===== config.mk =====
export PLATFORM = ihp-sg13g2
export DESIGN_NAME = mp_add_sequencer
export DESIGN_NICKNAME = d
export VERILOG_FILES = /design/src/rtl/mp_add_pkg.sv /design/src/rtl/add_slice.sv /design/src/rtl/mp_add_sequencer.sv
export SDC_FILE = /design/constraint.sdc
export NUM_CORES = 1
export LEC_CHECK = 0
export BUFFER_PORTS_ARGS = -buffer_cell sg13g2_buf_4
export CELL_PAD_IN_SITES_DETAIL_PLACEMENT = 1
export CELL_PAD_IN_SITES_GLOBAL_PLACEMENT = 2
export CORE_ASPECT_RATIO = 0.9
export CORE_MARGIN = 24
export CORE_UTILIZATION = 37
export DETAILED_ROUTE_END_ITERATION = 7
export PLACE_DENSITY_LB_ADDON = 0.08
export SYNTH_ARGS = -nofsm -noshare
export SYNTH_HDL_FRONTEND = slang
export SYNTH_SLANG_ARGS = --single-unit
export TNS_END_PERCENT = 1

===== constraint.sdc =====
create_clock -name clk -period 2.47 [get_ports clk]
set_input_delay 0 -clock clk [delete_from_list [all_inputs] [get_ports clk]]
set_output_delay 0 -clock clk [all_outputs]
set_load 0.005 [all_outputs]

===== src/rtl/mp_add_pkg.sv =====
// Shared definitions for the multi-precision add/subtract sequencer.
//   state_e      : sequencer FSM state encoding
//   DefaultW     : default adder slice width in bits
//   DefaultWords : default number of slices per operand
package mp_add_pkg;

  typedef enum logic [1:0] {
    StIdle = 2'd0,
    StRun  = 2'd1,
    StDone = 2'd2
  } state_e;

  localparam int unsigned DefaultW     = 16;
  localparam int unsigned DefaultWords = 4;

endpackage


===== src/rtl/add_slice.sv =====
// Combinational W-bit adder slice with carry in and carry out.
// Ports:
//   a, b : W-bit addends
//   ci   : carry in
//   s    : W-bit sum
//   co   : carry out of the slice
module add_slice #(
  parameter int unsigned W = 16
) (
  input  logic [W-1:0] a,
  input  logic [W-1:0] b,
  input  logic         ci,
  output logic [W-1:0] s,
  output logic         co
);

  logic [W:0] sum;

  assign sum = {1'b0, a} + {1'b0, b} + {{W{1'b0}}, ci};
  assign s   = sum[W-1:0];
  assign co  = sum[W];

endmodule


===== src/rtl/mp_add_sequencer.sv =====
// Multi-precision add/subtract sequencer. Runs one W-bit adder slice over WORDS cycles,
// least-significant word first, chaining the carry to form a W*WORDS-bit result.
// Ports:
//   clk, rst          : clock and synchronous active-high reset
//   in_valid/in_ready : operand handshake (op_a, op_b, op_sub, cin)
//   out_valid/out_ready : result handshake (result, cout, ovf)
//   busy              : high while an operation is running or waiting to be consumed
module mp_add_sequencer
  import mp_add_pkg::*;
#(
  parameter int unsigned W     = DefaultW,
  parameter int unsigned WORDS = DefaultWords
) (
  input  logic               clk,
  input  logic               rst,
  input  logic               in_valid,
  output logic               in_ready,
  input  logic [W*WORDS-1:0] op_a,
  input  logic [W*WORDS-1:0] op_b,
  input  logic               op_sub,
  input  logic               cin,
  output logic               out_valid,
  input  logic               out_ready,
  output logic [W*WORDS-1:0] result,
  output logic               cout,
  output logic               ovf,
  output logic               busy
);

  localparam int unsigned IdxW = $clog2(WORDS);
  localparam logic [IdxW-1:0] LastIdx = IdxW'(WORDS - 1);

  state_e                     state_q, state_d;
  logic [WORDS-1:0][W-1:0]    a_q, a_d;
  logic [WORDS-1:0][W-1:0]    b_q, b_d;      // holds ~op_b for subtract
  logic [WORDS-1:0][W-1:0]    result_q, result_d;
  logic [IdxW-1:0]            idx_q, idx_d;
  logic                       carry_q, carry_d;
  logic                       cout_q, cout_d;
  logic                       ovf_q, ovf_d;

  logic [W-1:0]               slice_s;
  logic                       slice_co;

  add_slice #(
    .W (W)
  ) u_add_slice (
    .a  (a_q[idx_q]),
    .b  (b_q[idx_q]),
    .ci (carry_q),
    .s  (slice_s),
    .co (slice_co)
  );

  always_comb begin
    state_d  = state_q;
    a_d      = a_q;
    b_d      = b_q;
    result_d = result_q;
    idx_d    = idx_q;
    carry_d  = carry_q;
    cout_d   = cout_q;
    ovf_d    = ovf_q;
    unique case (state_q)
      StIdle: begin
        if (in_valid) begin
          a_d     = op_a;
          b_d     = op_sub ? ~op_b : op_b;
          // Subtract is A + ~B + 1, so the external carry-in is ignored.
          carry_d = op_sub ? 1'b1 : cin;
          idx_d   = '0;
          state_d = StRun;
        end
      end
      StRun: begin
        result_d[idx_q] = slice_s;
        carry_d         = slice_co;
        if (idx_q == LastIdx) begin
          cout_d  = slice_co;
          // Carry into the MSB is a^b^s at that bit; overflow when it differs from carry out.
          ovf_d   = a_q[idx_q][W-1] ^ b_q[idx_q][W-1] ^ slice_s[W-1] ^ slice_co;
          state_d = StDone;
        end else begin
          idx_d = idx_q + 1'b1;
        end
      end
      StDone: begin
        if (out_ready) begin
          state_d = StIdle;
        end
      end
      default: state_d = StIdle;
    endcase
  end

  always_ff @(posedge clk) begin
    if (rst) begin
      state_q  <= StIdle;
      a_q      <= '0;
      b_q      <= '0;
      result_q <= '0;
      idx_q    <= '0;
      carry_q  <= 1'b0;
      cout_q   <= 1'b0;
      ovf_q    <= 1'b0;
    end else begin
      state_q  <= state_d;
      a_q      <= a_d;
      b_q      <= b_d;
      result_q <= result_d;
      idx_q    <= idx_d;
      carry_q  <= carry_d;
      cout_q   <= cout_d;
      ovf_q    <= ovf_d;
    end
  end

  // in_ready is masked by rst so no request is taken while reset is held.
  assign in_ready  = (state_q == StIdle) && !rst;
  assign out_valid = (state_q == StDone);
  assign busy      = (state_q != StIdle);
  assign result    = result_q;
  assign cout      = cout_q;
  assign ovf       = ovf_q;

endmodule


===== ihp-sg13g2_excerpts/config.mk =====
# From ihp-sg13g2/config.mk (excerpt)
# A value set with ?= is a default, which the design's own settings replace.
export DONT_USE_CELLS += \
sg13g2_lgcp_1 \
sg13g2_sighold \
sg13g2_slgcp_1 \
sg13g2_dfrbp_2
export IO_PLACER_V ?= Metal2
export IO_PLACER_H ?= Metal3
export MIN_ROUTING_LAYER    ?= Metal2
export MAX_ROUTING_LAYER    ?= Metal5

===== ihp-sg13g2_excerpts/tech.lef =====
# From ihp-sg13g2/lef/sg13g2_tech.lef (excerpt)
LAYER Metal2
  TYPE ROUTING ;
  DIRECTION VERTICAL ;
  PITCH 0.48 ;
  WIDTH 0.20 ;
END Metal2
LAYER Metal3
  TYPE ROUTING ;
  DIRECTION HORIZONTAL ;
  PITCH 0.42 ;
  WIDTH 0.20 ;
END Metal3
LAYER Metal4
  TYPE ROUTING ;
  DIRECTION VERTICAL ;
  PITCH 0.48 ;
  WIDTH 0.20 ;
END Metal4
LAYER Metal5
  TYPE ROUTING ;
  DIRECTION HORIZONTAL ;
  PITCH 0.42 ;
  WIDTH 0.20 ;
END Metal5
# From ihp-sg13g2/lef/sg13g2_stdcell.lef (excerpt)
SITE CoreSite
  CLASS CORE ;
  SIZE 0.48 BY 3.78 ;
END CoreSite

===== ihp-sg13g2_excerpts/setRC.tcl =====
# From ihp-sg13g2/setRC.tcl (excerpt)
# kohm/um and pF/um, for estimates until the routed wires are extracted.
set_layer_rc -layer Metal2 -resistance 2.53519E-03 -capacitance 1.69121E-04
set_layer_rc -layer Metal3 -resistance 1.54329E-03 -capacitance 1.82832E-04
set_layer_rc -layer Metal4 -resistance 6.31424E-04 -capacitance 1.66454E-04
set_layer_rc -layer Metal5 -resistance 6.84051E-04 -capacitance 8.57431E-05
set_wire_rc -signal -resistance 2.07259E-03 -capacitance 1.73072E-04
set_wire_rc -clock -resistance 2.48603E-03 -capacitance 1.44812E-04

===== ihp-sg13g2_excerpts/cells.lib =====
/* An excerpt, not the whole library; the values are those that the flow read. Cells: for some kinds
   of gate, the type with the most total area after synthesis of the first run. It also covers part
   of the worst setup path after synthesis of the first run. Some of that path's arcs have their
   delay table, with only the index points near the path's slews and loads. Of an arc's conditions,
   only those that set its delay on the path are kept. The other tables are samples, cut to their
   first index points. Other cells, attributes and tables are omitted. */
/* ihp-sg13g2/lib/sg13g2_stdcell_typ_1p20V_25C.lib */
library (sg13g2_stdcell_typ_1p20V_25C) {
  delay_model : table_lookup;
  capacitive_load_unit (1,pf);
  leakage_power_unit : "1pW";
  time_unit : "1ns";
  voltage_unit : "1V";
  nom_temperature : 25;
  nom_voltage : 1.2;
  operating_conditions (sg13g2_stdcell_typ_1p20V_25C) {
    process : 1;
    temperature : 25;
    voltage : 1.2;
  }
  lu_table_template (TIMING_DELAY_7x7ds1) {
    variable_1 : input_net_transition;
    variable_2 : total_output_net_capacitance;
  }
  power_lut_template (passive_POWER_7x1ds1) {
    variable_1 : input_transition_time;
  }
  cell (sg13g2_a221oi_1) {
    area : 14.5152;
    pin (Y) {
      direction : "output";
      function : "!((A1*A2)+(B1*B2)+C1)";
      max_capacitance : 0.3;
      timing () {
        related_pin : "A2";
        timing_sense : negative_unate;
        timing_type : combinational;
        when : "(A1 * B1 * !B2 * !C1)";
        cell_rise (TIMING_DELAY_7x7ds1) {
          index_1 ("0.0186, 0.0966");
          index_2 ("0.001, 0.0234, 0.039");
          values ( \
            "0.118621, 0.318279, 0.455509", \
            "0.148888, 0.349803, 0.48724" \
          );
        }
      }
    }
    pin (A1) {
      direction : "input";
      capacitance : 0.00296655;
    }
    pin (A2) {
      direction : "input";
      capacitance : 0.00300247;
    }
    pin (B1) {
      direction : "input";
      capacitance : 0.00292453;
    }
    pin (B2) {
      direction : "input";
      capacitance : 0.00302059;
    }
    pin (C1) {
      direction : "input";
      capacitance : 0.0028559;
    }
  }
  cell (sg13g2_buf_16) {
    area : 45.36;
    pin (X) {
      direction : "output";
      function : "A";
      max_capacitance : 4.8;
      timing () {
        related_pin : "A";
        timing_sense : positive_unate;
        timing_type : combinational;
        cell_rise (TIMING_DELAY_7x7ds1) {
          index_1 ("0.0186, 0.0966");
          index_2 ("0.001, 0.3744, 0.624");
          values ( \
            "0.0559696, 0.129942, 0.174003", \
            "0.09361, 0.168776, 0.212744" \
          );
        }
      }
    }
    pin (A) {
      direction : "input";
      capacitance : 0.0170499;
    }
  }
  cell (sg13g2_dfrbpq_1) {
    area : 48.9888;
    cell_leakage_power : 510.516;
    pin (Q) {
      direction : "output";
      function : "IQ";
      max_capacitance : 0.3;
      timing () {
        related_pin : "CLK";
        timing_sense : non_unate;
        timing_type : rising_edge;
        cell_rise (TIMING_DELAY_7x7ds1) {
          index_1 ("0.0186, 0.0966, 0.174");
          index_2 ("0.001, 0.0234");
          values ( \
            "0.156312, 0.221556", \
            "0.193883, 0.259702", \
            "0.219552, 0.28525" \
          );
        }
      }
    }
    pin (CLK) {
      direction : "input";
      capacitance : 0.00276968;
      internal_power () {
        rise_power (passive_POWER_7x1ds1) {
          index_1 ("0.0186, 0.0966");
          values ( \
            "0.0110468, 0.0106605" \
          );
        }
      }
    }
    pin (D) {
      direction : "input";
      capacitance : 0.00141962;
    }
    pin (RESET_B) {
      direction : "input";
      capacitance : 0.00508666;
    }
    ff (IQ,IQN) {
      clear : "RESET_B'";
      clocked_on : "CLK";
      next_state : "D";
    }
  }
  cell (sg13g2_mux2_1) {
    area : 18.144;
    pin (X) {
      direction : "output";
      function : "(!S*A0)+(S*A1)";
      max_capacitance : 0.3;
      timing () {
        related_pin : "S";
        timing_sense : negative_unate;
        timing_type : combinational;
        when : "(A0 * !A1)";
        cell_fall (TIMING_DELAY_7x7ds1) {
          index_1 ("0.0966, 0.174, 0.3294");
          index_2 ("0.001, 0.0234");
          values ( \
            "0.171992, 0.237997", \
            "0.193266, 0.259153", \
            "0.223782, 0.289763" \
          );
        }
      }
    }
    pin (A0) {
      direction : "input";
      capacitance : 0.00278055;
    }
    pin (A1) {
      direction : "input";
      capacitance : 0.00288461;
    }
    pin (S) {
      direction : "input";
      capacitance : 0.00505031;
    }
  }
  cell (sg13g2_mux4_1) {
    area : 38.1024;
    cell_leakage_power : 464.975;
    pin (X) {
      direction : "output";
      function : "(A0*(!S0*!S1))+(A1*(S0*!S1))+(A2*(!S0*S1))+(A3*(S0*S1))";
      max_capacitance : 0.3;
    }
    pin (A0) {
      direction : "input";
      capacitance : 0.0027824;
    }
    pin (A1) {
      direction : "input";
      capacitance : 0.00275974;
    }
    pin (A2) {
      direction : "input";
      capacitance : 0.00278105;
    }
    pin (A3) {
      direction : "input";
      capacitance : 0.00284281;
    }
    pin (S0) {
      direction : "input";
      capacitance : 0.00824878;
    }
    pin (S1) {
      direction : "input";
      capacitance : 0.00501805;
    }
  }
  cell (sg13g2_nand2_1) {
    area : 7.2576;
    cell_leakage_power : 81.2456;
    pin (Y) {
      direction : "output";
      function : "!(A*B)";
      max_capacitance : 0.3;
    }
    pin (A) {
      direction : "input";
      capacitance : 0.00288593;
    }
    pin (B) {
      direction : "input";
      capacitance : 0.00297812;
    }
  }
  cell (sg13g2_nor2_1) {
    area : 7.2576;
    cell_leakage_power : 82.9235;
    pin (Y) {
      direction : "output";
      function : "!(A+B)";
      max_capacitance : 0.3;
      timing () {
        related_pin : "B";
        timing_sense : negative_unate;
        timing_type : combinational;
        cell_rise (TIMING_DELAY_7x7ds1) {
          index_1 ("0.0186, 0.0966");
          index_2 ("0.001, 0.0234, 0.039");
          values ( \
            "0.0354437, 0.167884, 0.257977", \
            "0.0583183, 0.203188, 0.293381" \
          );
        }
      }
    }
    pin (A) {
      direction : "input";
      capacitance : 0.00304068;
    }
    pin (B) {
      direction : "input";
      capacitance : 0.00291906;
    }
  }
  cell (sg13g2_xor2_1) {
    area : 14.5152;
    cell_leakage_power : 184.817;
    pin (X) {
      direction : "output";
      function : "(A^B)";
      max_capacitance : 0.3;
    }
    pin (A) {
      direction : "input";
      capacitance : 0.00574527;
    }
    pin (B) {
      direction : "input";
      capacitance : 0.00513561;
    }
  }
}

; ---- Yosys cells after proc, flatten, opt, wreduce, memory -nomap -nowiden
; Cells that the tools add are included.
[op_classes]
addsub = 3
magnitude_cmp = 2
eq_ne = 7
muxes = 18
n_bitwise = 4
reduce_logical = 11
[ops]
columns = op, n
row1 = 16-bit binary-select mux with 2-bit select, 2
row2 = 64-bit bitwise mux, 1
row3 = 64-bit two-way mux, 1
row4 = 64-bit NOT, 1
row5 = 16-bit two-way mux, 3
row6 = 16-bit demux with 2-bit select, 1
row7 = 16-bit by 16-bit adder with 17-bit output, 1
row8 = 17-bit by 1-bit adder with 17-bit output, 1
row9 = 2-bit two-way mux, 5
row10 = 2-bit inequality test (second input constant), 3
row11 = 2-bit case mux with 3 select lines, 1
row12 = 2-bit AND reduction, 3
row13 = 3-bit AND reduction, 2
row14 = 2-bit == test (second input constant), 2
row15 = 2-bit case mux with 2 select lines, 1
row16 = 2-bit nonzero test, 2
row17 = 2-bit by 3-bit < comparator with 1-bit output (second input constant), 1
row18 = 1-bit XOR, 3
row19 = 2-bit by 1-bit adder with 2-bit output (second input constant), 1
row20 = 2-bit by 1-bit == test with 1-bit output (second input constant), 1
row21 = 2-bit by 1-bit >= comparator with 1-bit output (second input constant), 1
row22 = 1-bit logical AND, 2
row23 = 2-bit zero test, 1
row24 = 1-bit two-way mux, 2
row25 = other kinds (3), 3
[totals]
ff_bits = 199
input_bits = 134
out_inout_bits = 69
wordCells = 62

; ---- Logic depth before layout (Yosys ltp)
; Gate-level depths: netlist of the first run.
[logic_depth]
ltp_word = 6
depth_mapped = 14
ltp_nobuf = 10

; ---- Modules after synthesis
; Synthesis of the first run repeated with hierarchy kept, for this count alone.
[hier_totals]
cells_unflattened = 1112
area_unflattened_um2 = 20838.2
[modules_own_cells]
columns = module, instances, cells_each, area_per_inst_um2, seq_area_each_um2
row1 = mp_add_sequencer, 1, 999, 19602.7, 9748.8
row2 = add_slice, 1, 113, 1235.5, 0.0

; ---- Least setup slack after synthesis of the first run
; No wires, ideal clock.
[synth_path]
kind = reg2reg
from = reg idx_q[0]
to = reg ovf_q (netlist: ovf)
arrival_time_ps = 1858
required_time_ps = 2351
slack_ps = 493
stages_incl_launch_ff = 14
path_buffers = 3
synth_period_minus_slack_ps = 1977
path_cell_list = dfrbpq_1 > buf_16 > buf_16 > mux4_1 > buf_4 > a22oi_1 > o21ai_1 > a221oi_1 > nor2_2 > or4_1 > a221oi_1 > mux2_1 > nor2_1 > nor2_1
[synth_via]
elab_chain_cells = 6
[synth_lines]
columns = element, line
row1 = "start, declared", mp_add_sequencer.sv:37  ; logic [IdxW-1:0] idx_q, idx_d;
row2 = "start signal, assigned", mp_add_sequencer.sv:111  ; idx_q <= idx_d;
row3 = 16-bit binary-select mux with 2-bit select (on tied branches), "mp_add_sequencer.sv:48, mp_add_sequencer.sv:81, mp_add_sequencer.sv:49"
row4 = 16-bit two-way mux (on tied branches), "mp_add_sequencer.sv:48, mp_add_sequencer.sv:81, mp_add_sequencer.sv:49"
row5 = 16-bit by 16-bit adder with 17-bit output, add_slice.sv:19  ; assign sum = {1'b0, a} + {1'b0, b} + {{W{1'b0}}, ci};
row6 = 17-bit by 1-bit adder with 17-bit output, add_slice.sv:19
row7 = 1-bit XOR (2 in a row), mp_add_sequencer.sv:81  ; ovf_d = a_q[idx_q][W-1] ^ b_q[idx_q][W-1] ^ slice_s[W-1] ^ slice_co;
row8 = "end signal, assigned", mp_add_sequencer.sv:114  ; ovf_q <= ovf_d;
row9 = "end, declared", mp_add_sequencer.sv:40  ; logic ovf_q, ovf_d;
; Parallel ways exist; a longest one is shown, timed or not. The select of a mux whose other input is x is not followed.
; A chain may end at the register's enable or synchronous reset.

; ---- Worst setup path after layout of the first run
[layout_path]
from = reg idx_q[0]
to = reg result_q (netlist bit result[15])
[layout_via]
elab_chain_cells = 5
[layout_lines]
columns = element, line
row1 = 16-bit binary-select mux with 2-bit select (tied with other cells), mp_add_sequencer.sv:48  ; .a (a_q[idx_q]),
row2 = 16-bit two-way mux (implied by the code) (tied with other cells), mp_add_sequencer.sv:48
row3 = 16-bit by 16-bit adder with 17-bit output / 16-bit two-way mux (equally long branches), "add_slice.sv:19, mp_add_sequencer.sv:76"
row4 = 17-bit by 1-bit adder with 17-bit output / 16-bit demux with 2-bit select (equally long branches), "add_slice.sv:19, mp_add_sequencer.sv:76"
row5 = 64-bit bitwise mux *, mp_add_sequencer.sv:76  ; result_d[idx_q] = slice_s;
row6 = "end signal, assigned", mp_add_sequencer.sv:110  ; result_q <= result_d;
row7 = "end, declared", mp_add_sequencer.sv:36  ; logic [WORDS-1:0][W-1:0] result_q, result_d;
; Mark *: on every way between the ends. The rest lies on a longest branch, timed or not. The select of a mux whose other input is x is not followed.

; ---- Use of the excerpt's cells after synthesis of the first run
[synth_cells_by_type]
columns = cell, n, total_area_um2
row1 = dfrbpq_1, 199, 9748.8
row2 = nand2_1, 207, 1502.3
row3 = nor2_1, 187, 1357.2
row4 = mux4_1, 33, 1257.4
row5 = xor2_1, 76, 1103.2
row6 = buf_16, 4, 181.4
row7 = a221oi_1, 4, 58.1
row8 = mux2_1, 1, 18.1
row9 = types not in the excerpt (23), 425, 3855.4
row10 = all cells, 1136, 19081.9

; ---- Cell delays on the worst setup path before layout of the first run
; No wires, ideal clock.
[synth_path_start]
kind = reg2reg
launch_clock_arrival_ns = 0.0000
[synth_path_arcs]
columns = cell, arc, edges, input_transition_ns, output_load_pF, arc_delay_ns, out_arrival_ns
row1 = dfrbpq_1, CLK to Q, rise to rise, 0.0000, 0.0173, 0.1948, 0.1948
row2 = buf_16, A to X, rise to rise, 0.0798, 0.0468, 0.0947, 0.2896
row3 = buf_16, A to X, rise to rise, 0.0283, 0.1133, 0.0829, 0.3725
row4 = mux4_1, S0 to X, rise to fall, 0.0421, 0.0036, 0.2160, 0.5885
row5 = buf_4, A to X, fall to fall, 0.0402, 0.0272, 0.0910, 0.6795
row6 = a22oi_1, A2 to Y, fall to rise, 0.0360, 0.0035, 0.0830, 0.7624
row7 = o21ai_1, A2 to Y, rise to fall, 0.0737, 0.0030, 0.0647, 0.8271
row8 = a221oi_1, A2 to Y, fall to rise, 0.0422, 0.0117, 0.2230, 1.0502
row9 = nor2_2, A to Y, rise to fall, 0.2131, 0.0080, 0.0872, 1.1374
row10 = or4_1, B to X, fall to fall, 0.0580, 0.0029, 0.2022, 1.3396
row11 = a221oi_1, B1 to Y, fall to rise, 0.0419, 0.0138, 0.2183, 1.5579
row12 = mux2_1, S to X, rise to fall, 0.2389, 0.0028, 0.2114, 1.7694
row13 = nor2_1, B to Y, fall to rise, 0.0352, 0.0030, 0.0525, 1.8218
row14 = nor2_1, A to Y, rise to fall, 0.0477, 0.0014, 0.0361, 1.8579
[synth_path_end]
arrival_time_ns = 1.8579
required_time_ns = 2.3509
slack_ns = 0.4930

==> results summary, run 1 <==
The sequential area share after synthesis is 51.1%. The total wire length is 50,200 µm. Walking the worst path, the cells encountered are buf_8 -> buf_2 -> mux4_1 -> a21o_1 -> a221oi_1 -> nor2_1 -> or4_1 -> a221oi_1 -> xnor2_1 -> buf_2 -> nor2_1 -> nor2_1. The transition time of the tightest slew-check pin came out at 0.356 ns. Combinational cells account for 12.2% of the total power. The total global-route track usage came out at 8.74%. The checks that failed: max-fanout violations. Timing analysis after detailed placement gives a worst setup slack of 0.0976 ns. The worst min-delay path category is in -> reg.

The count of warnings emitted by yosys is 1. The buffer levels on the longest clock path is 3. The number of top-level pins came out at 203. Among all stages on the critical path, the largest delay is contributed by sg13g2_mux4_1.

The part of the total power dissipated in sequential elements is 53.7%. The required time at the endpoint of the critical path is 2.73 ns. TritonCTS built the clock tree. The total power after layout is 8.67 mW. The antenna diode count came out at 0.

The average cell area after synthesis is 16.8 µm². The total congestion overflow is 0. The root buffer cell chosen for the clock tree is sg13g2_buf_8. The residual DRC count is 0. The minimum setup slack in the final design came out at 0.122 ns. Derived from the worst setup path, the maximum achievable clock frequency is 426 MHz. The die covers 75,700 µm².

The number of max-fanout violations in the final report came to 1. The final hold violation count came to 0. The placeable core area is 50,600 µm². Across the placement rows, the number of tap cells is 0. The summed instance area of the synthesized netlist came out at 19,100 µm². The worst endpoint data arrival time is 2.60 ns. The summed negative setup slack over all endpoints is 0 ns.

The setup-violating endpoint count in the final report is 0. The count of max-cap constraint violations came out at 0. The number of nets in the layout came out at 1,895. The wire length per cell came out at 28.4 µm.

The worst setup path is launched from a register. The fraction of layout instances using a drive strength above 1 came out at 15.3%. The power density over cell area is 316 nW/µm².

The number of buffers inserted by port buffering is 202. Dividing the detail-routed via count by the number of cells gives 5.24. The power dissipated by switching net loads came out at 1.61 mW. The floorplan step set the die height to 263 µm. The placed instance area came out at 23,500 µm². In this run the core area contains 56 standard-cell rows. The total buffers and inverters traversed by the critical path came out at 3.

The flop and latch count out of synthesis is 199. The switching portion of total power is 18.6%. After legalization and detailed placement, the total HPWL measured 39,400 µm. Counting stages on the worst path, the most repeated cell is sg13g2_nor2_1.

The clock period could shrink to 2.35 ns. The final weighted congestion in routability-driven placement is 0.518. The number of instances in the synthesized netlist came out at 1,136.

The kind of critical path is reg -> reg. The worst ir drop on vdd came out at 23,200 µV. The die span in x came out at 287 µm.

The final worst clock skew came out at 0.0237 ns. After routing the design area is 27,500 µm². The maximum number of pins on one net before global-route repair is 17. The number of distinct library cells after synthesis is 31.

The number of antenna violations at the first check in global routing is 0. The standby leakage power is 1480 nW. The kind of cell with the highest combined delay along the critical path is compound AO/OA/AOI/OAI gates. The first-pass GRT wire length came out at 75,700 µm.

After clock tree synthesis, the clock-pin slew on the worst setup and hold paths is 0.03 ns. The sort of element at the end of the critical path is a register. The relative slew slack is 85.8%. The part of the power in the clock network is 34.1%. The number of levels the H-tree was split into is 5. Setup repair after global routing could not meet its margin everywhere. The final max-slew violation count is 0. The final cycle utilization of the critical path came out at 95.0%. The first routing iteration left 436 violations. The first-pass iteration count of the detailed router came out at 4. The internal cell power is 7.05 mW. Once the floorplan was initialized, standard cells occupied 37.7% of the core.

The number of global-route vias before repair came out at 10,400. The number of nets still failing antenna checks after routing came out at 0. The clock latency of the later-clocked register in the worst-skew pair came out at 0.39 ns. The layout overhead on the synthesized area came out at 43.9%. The highest net fanout along the worst path came out at 7.

The CTS sink count is 199. The run finished, with violations left. The delay contributed by the slowest stage of the critical path is 0.33 ns. Across all layers, the routed design uses 9,246 vias. The number of buffers added by the clock tree synthesis step came out at 49.
==> state kept, by name, indices dropped and copies added, names as in the netlist <==
| register | count |
|---|---|
| a_q | 64 |
| b_q | 64 |
| carry_q | 1 |
| cout | 1 |
| idx_q | 2 |
| ovf | 1 |
| result | 64 |
| state_q | 2 |
==> cell families (layout without fill, tap and decap cells) <==
logic type / Yosys count / in the layout / synth area share, %
compound gates: 173 / 173 / 8.46
simple gates: 529 / 529 / 21.7
flops: 199 / 199 / 51.1
other cells: 1 / 199 / 0.0380
buf+inv: 106 / 538 / 4.91
xor+xnor: 94 / 94 / 7.15
mux: 34 / 34 / 6.68
==> layout make-up <==
| class | count | area [µm²] |
|---|---|---|
| Tie cell | 199 | 1440 |
| Fill cell | 3326 | 23100 |
| Inverter | 16 | 87.1 |
| Clock buffer | 49 | 1500 |
| Timing Repair Buffer | 466 | 6220 |
| Clock inverter | 7 | 38.1 |
| Sequential cell | 199 | 9750 |
| Multi-Input combinational cell | 830 | 8410 |
==> cell usage after synthesis <==
library cell | instances | area share [%]
sg13g2_nor3_1 | 78 | 3.7
sg13g2_a21o_1 | 4 | 0.27
sg13g2_or4_1 | 2 | 0.15
sg13g2_xnor2_1 | 18 | 1.4
sg13g2_or3_1 | 1 | 0.067
sg13g2_nand3_1 | 17 | 0.81
sg13g2_a22oi_1 | 5 | 0.28
sg13g2_nor2b_1 | 4 | 0.19
sg13g2_dfrbpq_1 | 199 | 51
sg13g2_buf_4 | 4 | 0.30
sg13g2_buf_1 | 74 | 2.8
sg13g2_and2_1 | 9 | 0.43
sg13g2_buf_2 | 8 | 0.38
sg13g2_a221oi_1 | 4 | 0.30
sg13g2_nor4_1 | 4 | 0.23
sg13g2_mux2_1 | 1 | 0.095
sg13g2_mux4_1 | 33 | 6.6
sg13g2_o21ai_1 | 41 | 1.9
sg13g2_nor2_1 | 187 | 7.1
sg13g2_nand4_1 | 2 | 0.11
sg13g2_nand2_1 | 207 | 7.9
sg13g2_and3_1 | 4 | 0.27
sg13g2_a21oi_1 | 119 | 5.7
sg13g2_nand2b_1 | 7 | 0.33
sg13g2_nor3_2 | 1 | 0.086
sg13g2_nor2_2 | 2 | 0.11
sg13g2_inv_1 | 16 | 0.46
sg13g2_or2_1 | 4 | 0.19
sg13g2_buf_16 | 4 | 0.95
sg13g2_tiehi | 1 | 0.038
sg13g2_xor2_1 | 76 | 5.8
==> metrics by stage <==
stage	cells	utilization [%]	hold slack [ns]
after floorplan	1334	-	0.106
final	1766	54.3	0.0534
after detailed placement	1562	46.4	0.176
after CTS	1763	54.2	0.0169
after global placement	1562	46.4	0.174
after global routing	1766	54.3	0.0540
==> worst min-delay path: stages <==
cell           delay, ns
sg13g2_buf_4        0.08
sg13g2_buf_1        0.14
sg13g2_xor2_1       0.09
sg13g2_nor2_1       0.06
sg13g2_nor3_1       0.04
==> power by group through the flow <==
stage	registers (mW)	clock network [mW]	logic, mW
after floorplan	4.66	0	0.560
after global placement	4.69	0	0.895
after detailed placement	4.69	0	0.908
after CTS	4.65	3.00	1.06
after global routing	4.66	3.13	1.18
final	4.65	2.96	1.06
==> worst paths after layout <==
kind                                 from                       to  slack [ns]  depth (start not counted)
setup reg to reg    idx_q[0]$_SDFFE_PP0P_  result[15]$_SDFFE_PP0P_        0.12                         12
hold reg to reg   result[60]$_SDFFE_PP0P_  result[60]$_SDFFE_PP0P_        0.29                          2
hold / removal                     op_sub     b_q[32]$_SDFFE_PP0P_        0.05                          5
setup / recovery    idx_q[0]$_SDFFE_PP0P_  result[15]$_SDFFE_PP0P_        0.12                         12
==> layer usage <==
layer | part of all wire (%) | wire (µm) | track usage [%]
Metal2 | 54 | 27000 | 21.3
Metal3 | 45 | 22600 | 14.3
Metal4 | 1.0 | 513 | 0.0791
Metal5 | 0.014 | 7 | 0
==> placed cells by master, fill, tap and decap left out, types with 35 or more instances in the layout <==
cell type	instances
sg13g2_nand2_1	206
sg13g2_buf_4	203
sg13g2_dfrbpq_1	199
sg13g2_tiehi	199
sg13g2_nor2_1	186
sg13g2_dlygate4sd3_1	145
sg13g2_a21oi_1	119
sg13g2_buf_1	105
sg13g2_nor3_1	78
sg13g2_xor2_1	76
sg13g2_o21ai_1	41
sg13g2_buf_8	35
==> what timing repair did <==
item,4_1_cts,5_1_grt
hold buffers,145,0
setup buffers,0,3
endpoints found under the hold margin,135,0
gates resized for setup,0,3
endpoints found under the setup margin,0,15
Power figures use the tool's default switching activity.
==> inputs of run 2 (changes only) <==
--- a/config.mk
+++ b/config.mk
@@ -10,10 +10,11 @@
 export CELL_PAD_IN_SITES_GLOBAL_PLACEMENT = 2
 export CORE_ASPECT_RATIO = 0.9
 export CORE_MARGIN = 24
-export CORE_UTILIZATION = 37
+export CORE_UTILIZATION = 39
 export DETAILED_ROUTE_END_ITERATION = 7
 export PLACE_DENSITY_LB_ADDON = 0.08
 export SYNTH_ARGS = -nofsm -noshare
 export SYNTH_HDL_FRONTEND = slang
+export SYNTH_HIERARCHICAL = 1
 export SYNTH_SLANG_ARGS = --single-unit
 export TNS_END_PERCENT = 1
==> results summary, run 2 <==
The first-pass GRT wire length is 79,100 µm (+4.4%). The count of max-cap constraint violations came to 0 (unchanged). The power density over cell area is 307 nW/µm² (-2.9%). The flop and latch count out of synthesis came out at 199 (unchanged).

The number of antenna violations at the first check in global routing is 0 (unchanged). STA classifies the critical path endpoint as a register. The wire length per cell is 30.2 µm (+6.3%). The top achievable clock speed came out at 430 MHz (+0.84%). The maximum number of pins on one net before global-route repair came out at 17 (unchanged).

The worst setup path is of the reg -> reg kind. The final hold violation count is 0 (unchanged). The antenna diode count came to 0 (unchanged).

The final cycle utilization of the critical path is 94.3% (-0.79 points). The setup-violating endpoint count in the final report is 0 (unchanged). The height of the chip is 267 µm (+1.5%). The number of design-rule violations left by the first detailed-router iteration is 383 (-12%). The total wire length came to 53,300 µm (+6.2%).

The placed instance area is 24,600 µm² (+4.7%). On the critical path the largest part of the delay comes from compound AO/OA/AOI/OAI gates. The post-layout utilization of the core is 54.7% (+0.40 points).

The transition time of the tightest slew-check pin came out at 0.388 ns (+0.0320 ns). The first-pass iteration count of the detailed router came out at 4 (unchanged). The starting density of the core is 39.7% (+2.0 points).

On the critical path, the stage with the largest delay is an instance of sg13g2_mux4_1. The checks that failed: max-fanout violations. The min-delay analysis places its worst path in the category in -> reg. The estimated wirelength of the detail-placed design came out at 41,500 µm (+5.5%). The number of buffers added by the clock tree synthesis step is 49 (unchanged). The total number of placement rows came to 57 (+1.8%). Traced cell by cell, the critical path runs through buf_2 -> mux4_1 -> a22oi_1 -> or2_1 -> a221oi_1 -> nand3b_1 -> a221oi_1 -> nor2b_2 -> o21ai_1 -> o21ai_1 -> xnor2_1 -> xnor2_1 -> xnor2_1 -> xnor2_1 -> a21oi_1.

The well tap count came out at 0 (unchanged). The part of the power in the clock network is 33.9% (-0.2 points). The number of max-fanout violations in the final report came to 1 (unchanged).

The clock period minus worst slack was 2.33 ns (-0.0195 ns). The clock latency of the later-clocked register in the worst-skew pair came out at 0.38 ns (about the same). The clock-pin slew on the worst setup and hold paths came out at 0.03 ns (about the same). The required time at the endpoint of the critical path is 2.72 ns (about the same). The total die area is 78,000 µm² (+3.0%). The number of levels the H-tree was split into came out at 5 (unchanged). The number of nets still failing antenna checks after routing came out at 0 (unchanged). The die span in x came out at 292 µm (+1.5%). The relative slew slack was 84.5% (-1.3 points). The part of the total power dissipated in sequential elements came out at 53.1% (-0.6 points). The final max-slew violation count is 0 (unchanged). Setup repair after global routing could not meet its margin everywhere. The CTS sink count is 199 (unchanged). Ranked by instance count, the synthesized netlist is headed by 222 x sg13g2_nand2_1, 199 x sg13g2_dfrbpq_1, 84 x sg13g2_nor2_1, 72 x sg13g2_a21oi_2, 71 x sg13g2_xor2_1.

The internal cell power came out at 7.08 mW (+0.43%). The worst ir drop on vdd is 8130 µV (-65%). Summed over all instances, the cell type with the most area after synthesis is sg13g2_dfrbpq_1.

The tree is rooted in a sg13g2_buf_8. The delay contributed by the slowest stage of the critical path came out at 0.35 ns (+0.02 ns). The TritonCTS clock tree is built. The average cell area after synthesis came to 18.7 µm² (+12%). The primary flip-flop cell chosen by synthesis mapping is sg13g2_dfrbpq_1. The fraction of layout instances using a drive strength above 1 came to 29.4% (+14 points). The library cell used most frequently in the layout, excluding fill and tap cells, is sg13g2_nand2_1. The layout overhead on the synthesized area is 37.5%. The share of total power in combinational logic was 13.0% (+0.8 points).

The total buffers and inverters traversed by the critical path is 1 (-2). The summed negative setup slack over all endpoints is 0 ns (unchanged). Sorting the synthesized cells by area gives the leading types as sg13g2_dfrbpq_1 47%, sg13g2_nand2_1 7.7%, sg13g2_mux4_1 5.9%, sg13g2_a21oi_2 5.0%, sg13g2_xor2_1 4.9%. The total global-route track usage is 8.93% (+0.18 points). The number of distinct library cells after synthesis is 36 (+16%). The total via count after detailed routing came out at 9,200 (-0.50%). The library cells used most frequently in the layout, excluding fill and tap cells, are 222 x sg13g2_nand2_1, 203 x sg13g2_buf_4, 199 x sg13g2_tiehi, 197 x sg13g2_dfrbpq_1, 144 x sg13g2_dlygate4sd3_1. The worst setup path is launched from a register. The highest net fanout along the worst path was 7 (unchanged). The residual DRC count is 0 (unchanged). The number of global-route vias before repair is 10,400 (+0.38%). The power dissipated by switching net loads is 1.70 mW (+5.3%). The run finished, with violations left.

The summed instance area of the synthesized netlist is 20,800 µm² (+9.2%). The share of the synthesized area in the top cell type is 46.8% (-4.3 points). The final weighted congestion in routability-driven placement is 0.530 (+2.5%).

The most common cell in the netlist is sg13g2_nand2_1. The sequential area share after synthesis is 46.8% (-4.3 points). The number of top-level pins came out at 203 (unchanged). The number of buffers inserted by port buffering was 202 (unchanged). The most used cell along the critical path is sg13g2_xnor2_1. The number of vias per cell after detailed routing is 5.22 (-0.33%). The worst endpoint data arrival time is 2.58 ns (-0.02 ns). The number of nets in the layout came to 1,892 (-0.16%). The final worst clock skew is 0.0105 ns (-0.0132 ns). The total congestion overflow is 0 (unchanged).

The buffer levels on the longest clock path was 3 (unchanged). The number of instances in the synthesized netlist is 1,112 (-2.1%). The worst hold-check slack came out at 0.0589 ns (+0.00555 ns). The standby leakage power came out at 1550 nW (+4.3%). The switching portion of total power came out at 19.4% (+0.73 points). The placeable core area is 52,400 µm² (+3.6%).

The post-route standard cell area excluding fillers came out at 28,700 µm² (+4.4%). The count of warnings emitted by yosys is 4 (+3).
run 2: cell count changes after synthesis, moves of 27 or more:
cell / before / now
sg13g2_nor2_1: 187 / 84
sg13g2_a21oi_2: 0 / 72
sg13g2_nor3_1: 78 / 6
sg13g2_nor3_2: 1 / 62
sg13g2_nor2_2: 2 / 62
sg13g2_a21oi_1: 119 / 68
sg13g2_nand2_2: 0 / 50
sg13g2_buf_1: 74 / 25
sg13g2_o21ai_1: 41 / 14
run 2: path summary, 6_finish.rpt:
path	startpoint	to	slack [ns]	depth (start not counted)
worst max-delay path	idx_q[0]$_SDFFE_PP0P_	ovf$_SDFFE_PP0P_	0.14	15
worst min-delay path	op_sub	b_q[49]$_SDFFE_PP0P_	0.06	5
worst max register to register	idx_q[0]$_SDFFE_PP0P_	ovf$_SDFFE_PP0P_	0.14	15
worst min register to register	result[51]$_SDFFE_PP0P_	result[51]$_SDFFE_PP0P_	0.30	2
run 2: cell type report:
type / count / area [µm²]
Clock buffer: 49 / 1500
Clock inverter: 7 / 38.1
Fill cell: 3383 / 23800
Inverter: 8 / 43.5
Multi-Input combinational cell: 817 / 9470
Sequential cell: 199 / 9750
Tie cell: 199 / 1440
Timing Repair Buffer: 484 / 6400
run 2: cells by family after synthesis:
| logic type | after synthesis | share of synthesized area, % |
|---|---|---|
| other cells | 1 | 0.0348 |
| xor+xnor | 99 | 6.90 |
| simple gates | 517 | 23.2 |
| flops | 199 | 46.8 |
| mux | 32 | 5.85 |
| buf+inv | 95 | 7.76 |
| compound gates | 169 | 9.50 |
run 2: power by group through the flow:
stage | combinational [mW] | sequential, mW | clock [mW]
2_1_floorplan | 0.715 | 4.65 | 0
3_3_place_gp | 0.956 | 4.71 | 0
3_5_place_dp | 0.970 | 4.71 | 0
4_1_cts | 1.13 | 4.67 | 3.02
5_1_grt | 1.25 | 4.68 | 3.16
6_report | 1.14 | 4.66 | 2.98
run 2: metrics by stage:
step / total power [mW] / setup slack [ns] / cells
finish: 8.79 / 0.142 / 1763
global route: 9.09 / -0.0118 / 1763
CTS: 8.82 / 0.00251 / 1749
detailed placement: 5.68 / -0.0765 / 1547
global placement: 5.66 / 0.0422 / 1547
floorplan: 5.37 / 0.00494 / 1310
run 2: metal layers:
metal   up-vias  wire [µm]  global-route usage, %
Metal5        -          0                      0
Metal4        0        338                      0
Metal3       46      23800                   14.6
Metal2     4184      29100                   21.8
Metal1     4970          -                      -
run 2: worst register-to-register path, stage by stage, from the launching register on:
cell             delay (ns)
sg13g2_dfrbpq_2        0.21
sg13g2_buf_2           0.19
sg13g2_mux4_1          0.35
sg13g2_a22oi_1         0.10
sg13g2_or2_1           0.10
sg13g2_a221oi_1        0.08
sg13g2_nand3b_1        0.16
sg13g2_a221oi_1        0.14
sg13g2_nor2b_2         0.08
sg13g2_o21ai_1         0.14
sg13g2_o21ai_1         0.09
sg13g2_xnor2_1         0.12
sg13g2_xnor2_1         0.13
sg13g2_xnor2_1         0.11
sg13g2_xnor2_1         0.11
sg13g2_a21oi_1         0.07
run 2: repair_timing:
action | 4_1_cts | 5_1_grt
gates resized for setup | 1 | 8
pin swaps | 0 | 9
hold buffers | 144 | 0
gates cloned | 0 | 0
endpoints found under the hold margin | 138 | 0
setup endpoints to repair | 1 | 19
setup buffers | 2 | 14
==> inputs of run 3 (changes only) <==
--- a/config.mk
+++ b/config.mk
@@ -10,7 +10,8 @@
 export CELL_PAD_IN_SITES_GLOBAL_PLACEMENT = 2
 export CORE_ASPECT_RATIO = 0.9
 export CORE_MARGIN = 24
-export CORE_UTILIZATION = 39
+export CORE_UTILIZATION = 40
+export CTS_BUF_LIST = sg13g2_buf_2 sg13g2_buf_4 sg13g2_buf_8
 export DETAILED_ROUTE_END_ITERATION = 7
 export PLACE_DENSITY_LB_ADDON = 0.08
 export SYNTH_ARGS = -nofsm -noshare
==> results summary, run 3 (synthesis results as in run 2) <==
The run finished, with violations left. The checks that failed: max-fanout violations. The number of buffers added by the clock tree synthesis step came out at 49 (unchanged). The clock period minus worst slack is 2.32 ns (-0.00697 ns). The worst endpoint data arrival time came to 2.51 ns (-0.07 ns). The number of max-fanout violations in the final report was 1 (unchanged). The clock latency of the later-clocked register in the worst-skew pair came out at 0.32 ns (-0.06 ns). The internal cell power is 6.60 mW (-6.9%). The TritonCTS clock tree is built. The total global-route track usage is 8.85% (-0.080 points). The number of standard cells in the final layout excluding fillers came out at 1,763 (unchanged). The worst ir drop on vdd is 6000 µV (-26%). The total congestion overflow came out at 0 (unchanged). In the layout the commonest cells are 222 x sg13g2_nand2_1, 206 x sg13g2_buf_4, 199 x sg13g2_tiehi, 198 x sg13g2_dfrbpq_1, 137 x sg13g2_buf_1.

The height of the chip came out at 265 µm (-1.0%). The estimated wirelength of the detail-placed design came out at 40,300 µm (-3.1%). The layout filler cell count is 3,294 (-2.6%). The final max-slew violation count was 0 (unchanged). The final worst clock skew is 0.0184 ns (+0.00793 ns).

The critical path is of the reg -> reg type. The count of max-cap constraint violations came out at 0 (unchanged). The transition time of the tightest slew-check pin came out at 0.366 ns (-0.0224 ns).

The standby leakage power is 1470 nW (-5.1%). Clock tree synthesis selected as its root buffer the cell sg13g2_buf_8. The first-pass GRT wire length is 77,000 µm (-2.7%). The die span in x came to 289 µm (-1.1%). The number of top-level pins came to 203 (unchanged). The worst min-delay path category is in -> reg. The top achievable clock speed is 431 MHz (+0.30%). The first-pass iteration count of the detailed router was 4 (unchanged). The total number of placement rows is 56 (-1.8%). The number of nets in the layout is 1,892 (unchanged).

The number of design-rule violations left by the first detailed-router iteration is 447 (+17%). The placed instance count came out at 1,552 (+0.32%). The highest net fanout along the worst path is 8 (+1). The number of global-route vias before repair came out at 10,300 (-1.0%). The share of total power in combinational logic is 13.7% (+0.7 points). The maximum number of pins on one net before global-route repair came out at 17 (unchanged). The placeable core area is 50,900 µm² (-2.9%).

The number of buffers inserted by port buffering came out at 202 (unchanged). The antenna diode count is 0 (unchanged). Setup repair after global routing could not meet its margin everywhere. The post-layout utilization of the core is 55.3% (+0.67 points).

The power density over cell area was 291 nW/µm² (-5.2%). The wire length per cell is 29.3 µm (-3.0%). The CTS sink count is 199 (unchanged). The final cycle utilization of the critical path came out at 94.0% (-0.28 points). The placed instance area is 24,600 µm² (about the same). The power dissipated by switching net loads is 1.58 mW (-6.8%). The minimum setup slack in the final design is 0.149 ns (+0.00697 ns). The final hold violation count came out at 0 (unchanged). The part of the total power dissipated in sequential elements came out at 57.0% (+3.9 points). The number of antenna violations at the first check in global routing is 0 (unchanged). The post-route standard cell area excluding fillers is 28,200 µm² (-1.7%). The relative slew slack came to 85.4% (+0.89 points). The total power after layout is 8.18 mW (-6.9%). The worst slack after detailed placement came out at 0.0332 ns (+0.110 ns). The total area of multi-input combinational cells came out at 9470 µm² (about the same).

The residual DRC count is 0 (unchanged). The sequential standard cell area came out at 9750 µm² (about the same). The library cell used most frequently in the layout, excluding fill and tap cells, is sg13g2_nand2_1. The buffer levels on the longest clock path is 3 (unchanged). The routed length on Metal4 came out at 360 µm (+6.5%). The number of vias per cell after detailed routing is 5.21 (-0.14%). The worst hold-check slack is 0.0802 ns (+0.0212 ns). The Metal3 layer wire length in the routed design is 22,900 µm (-3.8%). The switching portion of total power is 19.4% (about the same).

The fraction of layout instances using a drive strength above 1 came out at 29.3% (-0.11 points). The total via count after detailed routing is 9,187 (-0.14%). The worst setup path is launched from a register. The wire length on Metal2 came out at 28,400 µm (-2.5%). The final weighted congestion in routability-driven placement came out at 0.526 (-0.83%).

From synthesis to final layout, the design area changed by 35.1%. The total die area is 76,300 µm² (-2.1%). The required time at the endpoint of the critical path is 2.65 ns (-0.07 ns). The total wire length is 51,600 µm (-3.0%). The clock-pin slew on the worst setup and hold paths came out at 0.03 ns (about the same). STA classifies the critical path endpoint as a register.

The part of the power in the clock network is 29.3% (-4.6 points). The setup-violating endpoint count in the final report came out at 0 (unchanged). The starting density of the core is 40.9% (+1.2 points).

The number of nets still failing antenna checks after routing came out at 0 (unchanged). The summed negative setup slack over all endpoints is 0 ns (unchanged). The number of levels the H-tree was split into came out at 5 (unchanged). The well tap count came out at 0 (unchanged).
run 3: changes by cell type in the layout (fill, tap and decap cells not counted), sizes merged:
cell         change
buf             +13
dlygate4sd3     -13
run 3: cell type report:
cell class	instances	share of cell area, %
flip-flops and latches	199	34.6
inverters	8	0.155
clock buffers	49	4.10
multi-input cells	817	33.6
repair buffers	484	22.2
tie cells	199	5.13
clock inverters	7	0.135
run 3: worst paths after layout:
kind                                start                       to  slack, ns  depth (start not counted)
setup / recovery    idx_q[0]$_SDFFE_PP0P_         ovf$_SDFFE_PP0P_       0.15                         16
hold reg to reg   result[48]$_SDFFE_PP0P_  result[48]$_SDFFE_PP0P_       0.30                          2
hold / removal                        cin     carry_q$_SDFFE_PP0P_       0.08                          4
setup reg to reg    idx_q[0]$_SDFFE_PP0P_         ovf$_SDFFE_PP0P_       0.15                         16
run 3: routing by layer:
metal | global-route usage, % | part of all wire (%)
Metal3 | 14.5 | 44
Metal2 | 21.7 | 55
Metal5 | 0 | 0
Metal4 | 0 | 0.70
run 3: repair_timing:
action                                  CTS  global route
setup buffers                             2            22
hold buffers                            131             0
hold endpoints to repair                130             0
resized for setup                         0            10
endpoints found under the setup margin    1            26
pin swaps                                 0             4
cloned                                    0             0
run 3: power groups by stage:
stage	registers [mW]	clock network (mW)	logic [mW]
floorplan	4.65	0	0.715
global placement	4.70	0	0.954
detailed placement	4.70	0	0.969
CTS	4.66	2.44	1.11
global route	4.67	2.56	1.23
finish	4.66	2.40	1.12
run 3: worst max-delay path: stages, from the launching register on:
cell,delay (ns)
sg13g2_dfrbpq_2,0.20
sg13g2_buf_8,0.10
sg13g2_buf_4,0.11
sg13g2_mux4_1,0.32
sg13g2_and3_1,0.12
sg13g2_o21ai_1,0.08
sg13g2_a21oi_1,0.08
sg13g2_a21o_1,0.15
sg13g2_a221oi_1,0.19
sg13g2_nor2b_2,0.08
sg13g2_o21ai_1,0.14
sg13g2_o21ai_1,0.09
sg13g2_xnor2_1,0.12
sg13g2_xnor2_1,0.12
sg13g2_xnor2_1,0.11
sg13g2_xnor2_1,0.10
sg13g2_a21oi_1,0.07
